File: src/rtl/spi_mem_master.sv
// spi_mem_master: SPI mode-0 master for single-byte read/write frames to a
// spiMemory-style slave. Frame = {addr, rw, data}, shifted out MSB first.
// All pins are registered copies of the FSM state, so they lag the state by one clk.
// Optional build macro: SPI_MASTER_MISO_SYNC_EN adds a 2-flop miso synchroniser
// and moves the capture point 2 clk later within the sclk high phase (CLK_DIV >= 3).
module spi_mem_master #(
  parameter int CLK_DIV = 4,
  parameter int ADDR_W  = 7,
  parameter int DATA_W  = 8
) (
  input  logic              clk,
  input  logic              reset,
  input  logic              cmd_valid,
  output logic              cmd_ready,
  input  logic              cmd_rw,
  input  logic [ADDR_W-1:0] cmd_addr,
  input  logic [DATA_W-1:0] cmd_wdata,
  output logic              rsp_valid,
  output logic [DATA_W-1:0] rsp_rdata,
  output logic              sclk_pin,
  output logic              cs_pin,
  output logic              mosi_pin,
  input  logic              miso_pin
);

  localparam int FRAME = ADDR_W + 1 + DATA_W;
  localparam int DIV_W = $clog2(2 * CLK_DIV);
  localparam int BIT_W = $clog2(FRAME);
  localparam logic [DIV_W-1:0] DIV_LAST = DIV_W'(CLK_DIV - 1);
  localparam logic [DIV_W-1:0] GAP_LAST = DIV_W'(2 * CLK_DIV - 2);
  localparam logic [BIT_W-1:0] BIT_LAST = BIT_W'(FRAME - 1);
  localparam logic [BIT_W-1:0] DATA_FIRST = BIT_W'(ADDR_W + 1);

  typedef enum logic [2:0] {IDLE, SHIFT, HOLD, DONE, GAP} state_t;

  state_t             state_reg, state_next;
  logic [DIV_W-1:0]   div_reg, div_next;
  logic               phase_reg, phase_next;   // 0 = sclk low half, 1 = high half
  logic [BIT_W-1:0]   bit_reg, bit_next;
  logic [FRAME-1:0]   frame_reg, frame_next;
  logic               rw_reg, rw_next;
  logic [DATA_W-1:0]  rdata_reg;
  logic               cap_now;

  // Ready is combinational so it drops together with reset and rises on the first cycle after it.
  assign cmd_ready = (state_reg == IDLE) && !reset;

  // Strobe for the cycle in which sclk_pin is high for the first time during a data bit.
  assign cap_now = (state_reg == SHIFT) && phase_reg && (div_reg == DIV_W'(1)) &&
                   (bit_reg >= DATA_FIRST);

  // State and datapath registers.
  always_ff @(posedge clk or posedge reset) begin
    if (reset) begin
      state_reg <= IDLE;
      div_reg   <= '0;
      phase_reg <= 1'b0;
      bit_reg   <= '0;
      frame_reg <= '0;
      rw_reg    <= 1'b0;
    end else begin
      state_reg <= state_next;
      div_reg   <= div_next;
      phase_reg <= phase_next;
      bit_reg   <= bit_next;
      frame_reg <= frame_next;
      rw_reg    <= rw_next;
    end
  end

  // Next-state logic: latch the frame on accept, then time each half bit with div_reg.
  always_comb begin
    state_next = state_reg;
    div_next   = div_reg;
    phase_next = phase_reg;
    bit_next   = bit_reg;
    frame_next = frame_reg;
    rw_next    = rw_reg;
    case (state_reg)
      IDLE: begin
        if (cmd_valid && cmd_ready) begin
          frame_next = {cmd_addr, cmd_rw, (cmd_rw ? DATA_W'(0) : cmd_wdata)};
          rw_next    = cmd_rw;
          div_next   = '0;
          phase_next = 1'b0;
          bit_next   = '0;
          state_next = SHIFT;
        end
      end
      SHIFT: begin
        if (div_reg == DIV_LAST) begin
          div_next = '0;
          if (!phase_reg) begin
            phase_next = 1'b1;
          end else begin
            phase_next = 1'b0;
            if (bit_reg == BIT_LAST) begin
              state_next = HOLD;
            end else begin
              bit_next   = bit_reg + 1'b1;
              frame_next = {frame_reg[FRAME-2:0], 1'b0};
            end
          end
        end else begin
          div_next = div_reg + 1'b1;
        end
      end
      HOLD: begin
        if (div_reg == DIV_LAST) begin
          div_next   = '0;
          state_next = DONE;
        end else begin
          div_next = div_reg + 1'b1;
        end
      end
      DONE: begin
        div_next   = '0;
        state_next = GAP;
      end
      GAP: begin
        if (div_reg == GAP_LAST) begin
          div_next   = '0;
          state_next = IDLE;
        end else begin
          div_next = div_reg + 1'b1;
        end
      end
      default: state_next = IDLE;
    endcase
  end

  // Registered pins and response; reset forces the idle pin levels immediately.
  always_ff @(posedge clk or posedge reset) begin
    if (reset) begin
      sclk_pin  <= 1'b0;
      cs_pin    <= 1'b1;
      mosi_pin  <= 1'b0;
      rsp_valid <= 1'b0;
      rsp_rdata <= '0;
    end else begin
      sclk_pin  <= (state_reg == SHIFT) && phase_reg;
      cs_pin    <= !((state_reg == SHIFT) || (state_reg == HOLD));
      mosi_pin  <= (state_reg == SHIFT) && frame_reg[FRAME-1];
      rsp_valid <= (state_reg == DONE);
      rsp_rdata <= ((state_reg == DONE) && rw_reg) ? rdata_reg : '0;
    end
  end

`ifdef SPI_MASTER_MISO_SYNC_EN
  logic miso_s1_reg, miso_s2_reg;
  logic cap_d1_reg, cap_d2_reg;

  // Synchronise miso and delay the capture strobe by the same two clocks.
  always_ff @(posedge clk or posedge reset) begin
    if (reset) begin
      miso_s1_reg <= 1'b0;
      miso_s2_reg <= 1'b0;
      cap_d1_reg  <= 1'b0;
      cap_d2_reg  <= 1'b0;
      rdata_reg   <= '0;
    end else begin
      miso_s1_reg <= miso_pin;
      miso_s2_reg <= miso_s1_reg;
      cap_d1_reg  <= cap_now;
      cap_d2_reg  <= cap_d1_reg;
      if (cap_d2_reg) begin
        rdata_reg <= {rdata_reg[DATA_W-2:0], miso_s2_reg};
      end
    end
  end
`else
  // Capture miso directly in the first sclk-high cycle of each data bit.
  always_ff @(posedge clk or posedge reset) begin
    if (reset) begin
      rdata_reg <= '0;
    end else if (cap_now) begin
      rdata_reg <= {rdata_reg[DATA_W-2:0], miso_pin};
    end
  end
`endif

endmodule

File: config.mk
export PLATFORM = ihp-sg13g2
export DESIGN_NAME = spi_mem_master
export DESIGN_NICKNAME = d
export VERILOG_FILES = /design/src/rtl/spi_mem_master.sv
export SDC_FILE = /design/constraint.sdc
export NUM_CORES = 1
export LEC_CHECK = 0
export BUFFER_PORTS_ARGS = -buffer_cell sg13g2_buf_2
export CAP_MARGIN = 10
export CORE_ASPECT_RATIO = 1.2
export CORE_MARGIN = 20
export CORE_UTILIZATION = 45
export CTS_CLUSTER_SIZE = 4
export DETAILED_ROUTE_END_ITERATION = 16
export PLACE_DENSITY = 0.74
export REMOVE_ABC_BUFFERS = 1
export SYNTH_ARGS = -nofsm -noshare
export SYNTH_HDL_FRONTEND = slang
export SYNTH_SLANG_ARGS = --single-unit
export TNS_END_PERCENT = 10
File: constraint.sdc
create_clock -name clk -period 1.5 [get_ports clk]
set_input_delay 0.15 -clock clk [delete_from_list [all_inputs] [get_ports clk]]
set_output_delay 0.15 -clock clk [all_outputs]
set_load 0.02 [all_outputs]
After elaboration in Yosys (flattened, before gate mapping)
Index checks and enable logic that the tools add are counted.
{"block": "totals", "reg_bits": 48, "inputBits": 20, "out_inout_bits": 13, "word_cells": 76}
{"block": "op_classes", "addsub": 2, "magnitude_cmp": 1, "n_eq_ne": 15, "muxes": 27, "reduce_logical": 19}
{"cell": "$mux 16", "count": 4}
{"cell": "$pmux 16 s2", "count": 1}
{"cell": "$mux 3", "count": 9}
{"cell": "$mux 4", "count": 4}
{"cell": "$mux 8", "count": 2}
{"cell": "$pmux 3 s5", "count": 1}
{"cell": "$pmux 3 s4", "count": 1}
{"cell": "$eq 3x2->1 const B", "count": 3}
{"cell": "$ne 2x2->1 const B", "count": 4}
{"cell": "$pmux 4 s2", "count": 1}
{"cell": "$logic_and 1x1->1", "count": 7}
{"cell": "$eq 3x1->1 const B", "count": 2}
{"cell": "$eq 3x3->1 const B", "count": 2}
{"cell": "$ne 2x1->1 const B", "count": 3}
{"cell": "$reduce_and 6->1", "count": 1}
{"cell": "$reduce_and 5->1", "count": 1}
{"cell": "$add 4x1->4 const B", "count": 1}
{"cell": "$eq 4x4->1 const B", "count": 1}
{"cell": "$ge 4x4->1 const B", "count": 1}
{"cell": "$reduce_and 2->1", "count": 2}
{"cell": "$reduce_bool 4->1", "count": 1}
{"cell": "$add 3x1->3 const B", "count": 1}
{"cell": "$logic_not 3->1", "count": 1}
{"cell": "$mux 1", "count": 3}
{"cell": "other kinds (6)", "count": 7}

Depth between registers and ports, before layout
Gate-level depths: netlist of run 1.
{"block": "logic_depth", "depth_word": 5, "mapped_depth": 8}

Worst setup path after synthesis of run 1
No wires, ideal clock.
{"block": "synth_path", "path_type": "register -> register", "from": "register div_reg[2]", "to": "register bit_reg[0]", "setup_time_ns": 0.119, "t_arrival_ns": 0.977, "t_required_ns": 1.381, "slack_ns": 0.404, "path_stages_with_launch": 7, "path_buffers": 2, "period_less_slack_ns": 1.096, "cell_sequence": "dfrbpq_1 > nand3b_1 > nor3_2 > and2_1 > buf_4 > buf_8 > mux2_2"}
{"block": "synth_between", "elab_chain_len": 3}
{"item": "from (decl)", "line": "37", "text": "logic [DIV_W-1:0] div_reg, div_next;"}
{"item": "from (signal assigned)", "line": "63", "text": "div_reg <= div_next;"}
{"item": "$eq 3x2->1", "line": "91", "text": "if (div_reg == DIV_LAST) begin"}
{"item": "$ne 2x1->1 (no source line)"}
{"item": "$reduce_and 5->1 (no source line)"}
{"item": "to (signal assigned)", "line": "65", "text": "bit_reg <= bit_next;"}
{"item": "to (decl)", "line": "39", "text": "logic [BIT_W-1:0] bit_reg, bit_next;"}
No other way between the ends.
A chain may end at the register's enable or synchronous reset.

Worst setup path after layout of run 1
{"block": "layout_path", "from": "register state_reg[1]", "to": "register rsp_rdata[2]"}
{"block": "layout_between", "elab_chain_len": 3}
{"item": "from (decl)", "line": "36", "text": "state_t state_reg, state_next;"}
{"item": "from (signal assigned)", "line": "62", "text": "state_reg <= state_next;"}
{"item": "$eq 3x2->1", "line": "145", "text": "rsp_rdata <= ((state_reg == DONE) && rw_reg) ? rdata_reg : '0;"}
{"item": "$logic_and 1x1->1", "line": "145"}
{"item": "$mux 8", "line": "145"}
{"item": "to (signal assigned)", "line": "145"}
{"item": "to (decl)", "line": "19", "text": "output logic [DATA_W-1:0] rsp_rdata,"}
No other way between the ends.

==> impl_metrics.toml, run 1 <==
[outcome]
status = "complete, no violations"

[clock_network]
clk_latency_ns = 0.24
cts.repair.resized = 0
clockBufferDepth = 2
cts.clk_slew.worst_paths_ns = 0.04
cts_tree = "built"
root_buffer = "buf_4"
hold_buffers = 0
cts_sinks = 48
postCtsSetupBuffers = 0
numCtsBuffers = 9
htree_levels = 3

[setup_path]
cp-start-kind = "flip-flop"
crit_path_cell_trace = "buf_1, inv_1, nor3_1, and2_1, and2_1"
slowest_stage = "nor3_1"
end_kind = "flip-flop"
arrival_ns = 1.34
timing.critical_path.mode_cell = "and2_1"
critPathMaxStageDelay_ns = 0.29
crit_type = "flip-flop to flip-flop"
crit_fanout = 8
required_ns = 1.61

[pwr]
peakVddDrop_mv = 7.20
leakagePower_nw = 267
power_density_nw_per_um2 = 486

[global_routing]
grt_antenna_before_repair = 0
globalRoute.busiestLayer = "Metal2"
grt_pass1_wl_um = 10300
grt.overflow.total = 0
metal4_usage_pct = 0.0501
grt_pass1_vias = 1730
grt_max_degree = 9
use_metal3_pct = 7.51
grt_usage_pct = 5.05
metal2_usage_pct = 13.3

[drt]
routed-via-count = 1609
drt_iter0_drc = 76
avgRoutedWirePerCell_um = 22.9
drc = 0
ant_nets = 0
routed_wl_um = 6240
first_pass_iters = 4
via_per_inst = 5.92

[layout]
antenna_cells = 0
largest_register_ff_count = 16
finalNetCount = 294
final_common_cell = "dfrbpq_1"
final_cell_mix = "48 x dfrbpq_1, 33 x buf_2, 26 x inv_1, 22 x buf_1, 20 x nor2_1"
fin_util_pct = 53.3
area.growth.synth_to_final_pct = 11.4
final_layout_size_suffix_gt1_share_pct = 17.3

[hold_path]
hp-class = "input port to flip-flop"

[sta]
finalClockSkew_ns = 0.00761
period_needed_ns = 1.23
final.period_utilization_pct = 81.9
setup_viol = 0
max_freq_ghz = 0.814
slew_headroom_pct = 87.3
rsz0062_at_grt = "no"
drv_fanout = 0
setup-tns-final_ns = 0
worst_pin_slew_ns = 0.317
maxSlewViolCount = 0
hold_viol_final = 0

[yosys]
syn_avg_cell_area_um2 = 18.4
netlist_area_um2 = 4060
synth-seq-area-share_pct = 57.9
synthCells = 221
ys_types = 29
ys_warn_count = 1
yosys_register_bits = 48

[floorplan]
core_area_um2 = 8490
rows = 26
start_util_pct = 47.9
dieArea_um2 = 18300
fp.dieH_um = 144
io_pins = 33
n_tap_cell = 0
die_x_um = 127

[place]
place.gp.congestion = 0.469
dp_hpwl_um = 4890
numPortBuffers = 32

[flow_run]
max-cap-violations = 0
-- routing by layer --
metal | up-vias | wire length, µm
Metal5 | - | 0
Metal4 | 0 | 144
Metal3 | 29 | 2570
Metal2 | 676 | 3520
Metal1 | 904 | -
-- synth_stat cells --
| master | instances | area share, % |
|---|---|---|
| nand3_1 | 6 | 1.3 |
| a22oi_1 | 4 | 1.1 |
| nor4_1 | 2 | 0.54 |
| a21o_1 | 1 | 0.31 |
| and2_1 | 13 | 2.9 |
| buf_1 | 5 | 0.89 |
| nor2_1 | 20 | 3.6 |
| or4_1 | 1 | 0.36 |
| nand3b_1 | 3 | 0.94 |
| nor3_2 | 1 | 0.40 |
| o21ai_1 | 13 | 2.9 |
| a221oi_1 | 15 | 5.4 |
| a21oi_1 | 12 | 2.7 |
| buf_2 | 5 | 1.1 |
| or2_1 | 2 | 0.45 |
| nand2b_1 | 7 | 1.6 |
| mux2_2 | 2 | 0.98 |
| buf_8 | 1 | 0.58 |
| inv_1 | 26 | 3.5 |
| mux2_1 | 11 | 4.9 |
| buf_4 | 3 | 1.1 |
| dfrbpq_1 | 48 | 58 |
| nand4_1 | 2 | 0.54 |
| or3_1 | 1 | 0.31 |
| a21oi_2 | 1 | 0.36 |
| and4_1 | 1 | 0.36 |
| nor2b_1 | 5 | 1.1 |
| nand2_1 | 4 | 0.71 |
| nor3_1 | 6 | 1.3 |
-- cell type report --
type,count,area [µm²]
Timing Repair Buffer,56,483
Clock buffer,9,131
Multi-Input combinational cell,133,1420
Inverter,26,142
Fill cell,487,3960
Sequential cell,48,2350
-- final timing paths --
path | startpoint | endpoint | slack, ns | cells past startpoint
worst max-delay path | state_reg[1]$_DFFE_PP0P_ | rsp_rdata[2]$_DFF_PP0_ | 0.27 | 5
worst min-delay path | cmd_addr[3] | frame_reg[12]$_DFFE_PP0P_ | 0.1 | 3
worst max register to register | state_reg[1]$_DFFE_PP0P_ | rsp_rdata[2]$_DFF_PP0_ | 0.27 | 5
worst min register to register | rdata_reg[7]$_DFFE_PP0P_ | rsp_rdata[7]$_DFF_PP0_ | 0.28 | 1
max in group asynchronous | reset | rsp_rdata[2]$_DFF_PP0_ | 0.83 | 4
min in group asynchronous | reset | phase_reg$_DFFE_PP0P_ | 0.30 | 2
-- stage by stage --
| step | hold WS (ns) | power [W] | std cells | area [µm²] | worst slack, ns |
|---|---|---|---|---|---|
| 3_5_place_dp | 0.267 | 0.00174 | 263 | 4400 | 0.283 |
| 5_1_grt | 0.0878 | 0.00226 | 272 | 4530 | 0.155 |
| 6_report | 0.100 | 0.00220 | 272 | 4530 | 0.272 |
| 4_1_cts | 0.0984 | 0.00221 | 272 | 4530 | 0.257 |
| 2_1_floorplan | 0.254 | 0.00171 | 207 | 3920 | 0.303 |
| 3_3_place_gp | 0.267 | 0.00174 | 263 | 4400 | 0.291 |
-- kinds of logic (layout without fill, tap and decap cells) --
kind of cell,Yosys count,in the layout,synth area share [%]
buf+inv,40,91,7.14
mux,13,13,5.89
compound gates,46,46,12.7
simple gates,74,74,16.4
flops,48,48,57.9
-- power breakdown --
group / total (W) / internal, W / switching, W
combinational: 0.0000518 / 0.0000239 / 0.0000279
clock: 0.000477 / 0.000220 / 0.000257
sequential: 0.00167 / 0.00167 / 0.00000336
-- critical path, delay by kind of cell (launching register included) --
| family | cells | cell delay (ns) |
|---|---|---|
| buffers and inverters | 2 | 0.24 |
| flip-flops | 1 | 0.23 |
| AND/OR/NAND/NOR | 3 | 0.65 |
(Power assumes the default switching activity.)
==> run 2: changes to the inputs <==
Settings changed: ABC_AREA set to 1, PLACE_DENSITY 0.74 to 0.73.
Clock period 1.5 ns to 1.25 ns, I/O delays scaled along.
==> impl_metrics.toml, run 2 <==
[clock_network]
root_buffer = "buf_4"
htree_levels = 3
cts.clk_slew.worst_paths_ns = 0.05
clk_latency_ns = 0.23
hold_buffers = 0
numCtsBuffers = 9
clockBufferDepth = 2
cts_sinks = 48
cts_tree = "built"

[layout]
multi_input_area_um2 = 1550
register_area_um2 = 2360
antenna_cells = 0
final_layout_size_suffix_gt1_share_pct = 17.3
fin_util_pct = 52.8
final_cell_mix = "85 x nand2_1, 45 x dfrbpq_1, 39 x buf_2, 36 x inv_1, 28 x o21ai_1"
fillers = 538
area.growth.synth_to_final_pct = 11.7
final_common_cell = "nand2_1"
largest_register_ff_count = 16
finalNetCount = 368

[yosys]
ys_types = 24
synth-seq-area-share_pct = 54.9
synth_commonest_cells = "85 x nand2_1, 48 x dfrbpq_1, 36 x inv_1, 28 x o21ai_1, 26 x nand3_1"
synth_most_common_cell = "nand2_1"
ys_warn_count = 1
synthCells = 286
yosys_register_bits = 48
synth_top_cell_by_area = "dfrbpq_1"
netlist_area_um2 = 4280
synth-main-ff-cell = "dfrbpq_1"
syn_avg_cell_area_um2 = 15.0
synthTopCellsByArea = "dfrbpq_1 55%, nand2_1 14%, o21ai_1 5.9%, nand3_1 5.5%, inv_1 4.6%"
synth.top_cell.area_share_pct = 54.9

[drt]
wl_metal3_um = 2860
drt_iter0_drc = 71
avgRoutedWirePerCell_um = 19.8
first_pass_iters = 4
drc = 0
via_per_inst = 5.50
wl_metal2_um = 3790
ant_nets = 0
dr_wl_metal4_um = 203
routed_wl_um = 6860
routed-via-count = 1903

[setup_path]
required_ns = 1.36
critPathMaxStageDelay_ns = 0.20
cp-start-kind = "flip-flop"
crit_type = "flip-flop to flip-flop"
path_delay_family = "simple AND/OR/NAND/NOR gates"
crit_path_cell_trace = "inv_2, nand3_1, nand2_1, nand2_1, nor2b_2, buf_2, buf_4, nand3_1, nand2_1"
slowest_stage = "dfrbpq_1"
arrival_ns = 1.24
crit_fanout = 8
timing.critical_path.mode_cell = "nand2_1"
end_kind = "flip-flop"
critPathBufInv = 3

[floorplan]
core_area_um2 = 9060
rows = 27
io_pins = 33
n_tap_cell = 0
die_x_um = 129
start_util_pct = 47.2
fp.dieH_um = 147
dieArea_um2 = 19000

[global_routing]
grt_max_degree = 9
grt_pass1_vias = 1997
grt.overflow.total = 0
metal2_usage_pct = 13.5
grt_antenna_before_repair = 0
grt_usage_pct = 5.41
use_metal3_pct = 8.46
grt_pass1_wl_um = 11600
globalRoute.busiestLayer = "Metal2"
metal4_usage_pct = 0.145

[pwr]
p_seq_share_pct = 56.3
power_switching_w = 0.00144
power_frac_clock_pct = 11.7
power_density_nw_per_um2 = 1020
peakVddDrop_mv = 21.2
p_comb_share_pct = 31.9
p_int_w = 0.00346
leakagePower_nw = 285
p_sw_share_pct = 29.4

[place]
dp_hpwl_um = 5350
place.gp.congestion = 0.484
numPortBuffers = 32

[outcome]
status = "complete, no violations"

[sta]
final.period_utilization_pct = 90.4
max_freq_ghz = 0.885
hold_viol_final = 0
period_needed_ns = 1.13
slew_headroom_pct = 90.8
setup-tns-final_ns = 0
maxSlewViolCount = 0
finalClockSkew_ns = 0.00548
worst_pin_slew_ns = 0.230
drv_fanout = 0
setup_viol = 0

[hold_path]
hp-class = "input port to flip-flop"

[flow_run]
max-cap-violations = 0
==> run 2: cells by family (layout without fill, tap and decap cells) <==
group / Yosys count / in the layout / synth area share, %
AOI/OAI and AO/OA: 32 / 32 / 6.91
xor gates and xnor gates: 1 / 1 / 0.339
buffers and inverters: 50 / 110 / 8.90
DFF: 48 / 48 / 54.9
and+or+nand+nor: 155 / 155 / 28.9
==> run 2: repair_timing <==
action	CTS	global route
setup buffers	0	2
gates resized for setup	0	6
setup endpoints to repair	0	14
==> run 2: layout make-up <==
class	instances	share of cell area (%)
repair buffers	64	11.3
flip-flops and latches	48	49.3
clock buffers	9	2.73
multi-input cells	188	32.4
inverters	37	4.25
==> run 2: worst reg2reg max path: stages, from the launching register on <==
cell and delay (ns):
dfrbpq_1 0.20, inv_2 0.04, nand3_1 0.12, nand2_1 0.08
nand2_1 0.08, nor2b_2 0.09, buf_2 0.14, buf_4 0.13
nand3_1 0.07, nand2_1 0.05
==> run 2: power groups by stage <==
stage / clock network, W / registers, W / logic, W
final: 0.000575 / 0.00276 / 0.00156
after global routing: 0.000657 / 0.00278 / 0.00179
after CTS: 0.000597 / 0.00275 / 0.00153
after detailed placement: 0 / 0.00278 / 0.00152
after global placement: 0 / 0.00276 / 0.00150
after floorplan: 0 / 0.00277 / 0.000990
==> run 2: final timing paths <==
check	startpoint	end	slack [ns]	cells past startpoint
setup reg to reg	div_reg[2]$_DFFE_PP0P_	frame_reg[1]$_DFFE_PP0P_	0.12	9
max in group asynchronous	reset	bit_reg[2]$_DFFE_PP0P_	0.54	4
hold / removal	miso_pin	rdata_reg[0]$_DFFE_PP0P_	0.07	3
hold reg to reg	frame_reg[15]$_DFFE_PP0P_	mosi_pin$_DFF_PP0_	0.28	1
min in group asynchronous	reset	state_reg[1]$_DFFE_PP0P_	0.21	2
setup / recovery	div_reg[2]$_DFFE_PP0P_	frame_reg[1]$_DFFE_PP0P_	0.12	9
==> run 2: per-stage QoR <==
stage / power [W] / hold slack [ns] / instances / cell area (µm²) / setup WS [ns]
final: 0.00490 / 0.0700 / 346 / 4780 / 0.120
after global routing: 0.00523 / 0.0511 / 346 / 4780 / -0.00334
after CTS: 0.00489 / 0.0550 / 344 / 4750 / 0.0112
after detailed placement: 0.00431 / 0.271 / 335 / 4620 / 0.0280
after global placement: 0.00427 / 0.266 / 335 / 4620 / 0.0869
after floorplan: 0.00376 / 0.224 / 273 / 4100 / -0.156
==> run 2: routing by layer <==
layer / vias to the layer above / part of all wire (%)
Metal3: 37 / 42
Metal5: - / 0
Metal4: 0 / 3.0
Metal1: 1055 / -
Metal2: 811 / 55
==> run 3: changes to the inputs <==
--- a/config.mk
+++ b/config.mk
@@ -16,2 +16,3 @@
 export PLACE_DENSITY = 0.73
+export RECOVER_POWER = 25
 export REMOVE_ABC_BUFFERS = 1
==> constraint.sdc (replaced) <==
create_clock -name clk -period 1.25 [get_ports clk]
set_input_delay 0.1875 -clock clk [delete_from_list [all_inputs] [get_ports clk]]
set_output_delay 0.1875 -clock clk [all_outputs]
set_load 0.02 [all_outputs]
==> impl_metrics.toml, run 3 (synthesis gave the netlist of run 2 again) <==
[drt]
routed_wl_um = 6650
wl_metal3_um = 2980
drc = 0
avgRoutedWirePerCell_um = 19.6
first_pass_iters = 4
drt_iter0_drc = 83
ant_nets = 0
routed-via-count = 1869
via_per_inst = 5.50
dr_wl_metal4_um = 138
wl_metal2_um = 3530

[sta]
setup_ws_ns = 0.0936
rsz0062_at_grt = "yes"
worst_pin_slew_ns = 0.239
maxSlewViolCount = 0
period_needed_ns = 1.16
hold_viol_final = 0
slew_headroom_pct = 90.5
final.period_utilization_pct = 92.5
finalClockSkew_ns = 0.00324
drv_fanout = 0
setup_viol = 0
max_freq_ghz = 0.865

[outcome]
status = "complete, no violations"

[setup_path]
startpoint = "div_reg[2]$_DFFE_PP0P_"
rrSetupSlack_ns = 0.09
worst-path-stages = 9
crit_type = "flip-flop to flip-flop"
arrival_ns = 1.27
critPathMaxStageDelay_ns = 0.20
rr_endpoint = "frame_reg[6]$_DFFE_PP0P_"
worstSetupEndpoint = "frame_reg[6]$_DFFE_PP0P_"
r2r-start = "div_reg[2]$_DFFE_PP0P_"
path_delay_family = "simple AND/OR/NAND/NOR gates"
r2r_cells = 9
cp-start-kind = "flip-flop"
end_kind = "flip-flop"
crit_path_cell_trace = "inv_2, nand3_1, nand2_1, nand2_1, nor2b_2, buf_4, buf_4, nand3_1, nand2_1"
crit_fanout = 8
timing.critical_path.mode_cell = "nand2_1"
slowest_stage = "dfrbpq_1"
required_ns = 1.36
critPathBufInv = 3

[global_routing]
grt.overflow.total = 0
grt_max_degree = 9
grt_usage_pct = 5.12
grt_pass1_wl_um = 11000
grt_pass1_vias = 1893
grt_antenna_before_repair = 0

[clock_network]
htree_levels = 3
root_buffer = "buf_4"
clockBufferDepth = 2
numCtsBuffers = 9
clk_latency_ns = 0.23
cts.clk_slew.worst_paths_ns = 0.04
cts_tree = "built"
cts_sinks = 48

[place]
numPortBuffers = 32
dp_hpwl_um = 5150
place.gp.congestion = 0.485
pre_cts_ws_ns = 0.0599
dpl_cell_area_um2 = 4610

[floorplan]
rows = 27
die_x_um = 129
core_area_um2 = 9060
n_tap_cell = 0
fp.dieH_um = 147
dieArea_um2 = 19000
io_pins = 33
start_util_pct = 47.2

[layout]
fin_area_um2 = 4770
fin_util_pct = 52.6
largest_register_ff_count = 16
area.growth.synth_to_final_pct = 11.4
antenna_cells = 0
final_layout_size_suffix_gt1_share_pct = 17.6
final_cell_mix = "85 x nand2_1, 44 x dfrbpq_1, 36 x inv_1, 34 x buf_2, 28 x o21ai_1"
final_common_cell = "nand2_1"
finalNetCount = 362

[pwr]
power_density_nw_per_um2 = 1030
leakagePower_nw = 288
fin_total_pwr_w = 0.00492
peakVddDrop_mv = 14.5

[hold_path]
hp-class = "input port to flip-flop"
hold_depth = 3

[flow_run]
max-cap-violations = 0
run 3: changes by cell type in the layout (fill, tap and decap cells not counted):
cell      change
buf_1         -5
buf_2         -5
buf_4         +3
buf_8         +1
dfrbpq_1      -1
dfrbpq_2      +1
run 3: worst register-to-register path: cells and delay by family, from the launching register on:
kind | cells | stage delay [ns]
simple gates | 6 | 0.54
buf+inv | 3 | 0.30
flops | 1 | 0.20
run 3: power breakdown:
part,total [W],internal (W),switching (W)
Sequential,0.00277,0.00262,0.000150
Combinational,0.00158,0.000612,0.000963
Clock,0.000573,0.000264,0.000308
run 3: how the worst min path moves through the flow:
stage | start | to
5_1_grt | miso_pin | rdata_reg[0]$_DFFE_PP0P_
4_1_cts | miso_pin | rdata_reg[0]$_DFFE_PP0P_
3_3_place_gp | rdata_reg[7]$_DFFE_PP0P_ | rsp_rdata[7]$_DFF_PP0_
2_1_floorplan | frame_reg[15]$_DFFE_PP0P_ | mosi_pin$_DFF_PP0_
3_5_place_dp | frame_reg[15]$_DFFE_PP0P_ | mosi_pin$_DFF_PP0_
6_report | miso_pin | rdata_reg[0]$_DFFE_PP0P_
run 3: metrics by stage:
stage / hold WS (ns) / TNS [ns] / instances
6_report: 0.130 / 0 / 340
5_1_grt: 0.134 / -0.231 / 340
4_1_cts: 0.128 / 0 / 339
3_5_place_dp: 0.272 / 0 / 330
3_3_place_gp: 0.266 / 0 / 330
2_1_floorplan: 0.257 / -0.574 / 273
run 3: area by class of cell:
type                    instances  area [µm²]
flip-flops and latches         48        2360
inverters                      37         203
multi-input cells             188        1550
fillers                       541        4290
repair buffers                 58         528
clock buffers                   9         131
run 3: repair_timing:
action | CTS | global route
gates resized for setup | 0 | 6
setup buffers | 0 | 1
setup endpoints to repair | 0 | 18
hold buffers | 0 | 0
run 3: per-layer routing:
| layer | GRT usage, % | part of all wire (%) |
|---|---|---|
| Metal2 | 12.4 | 53 |
| Metal3 | 8.46 | 45 |
| Metal4 | 0 | 2.1 |
| Metal5 | 0 | 0 |
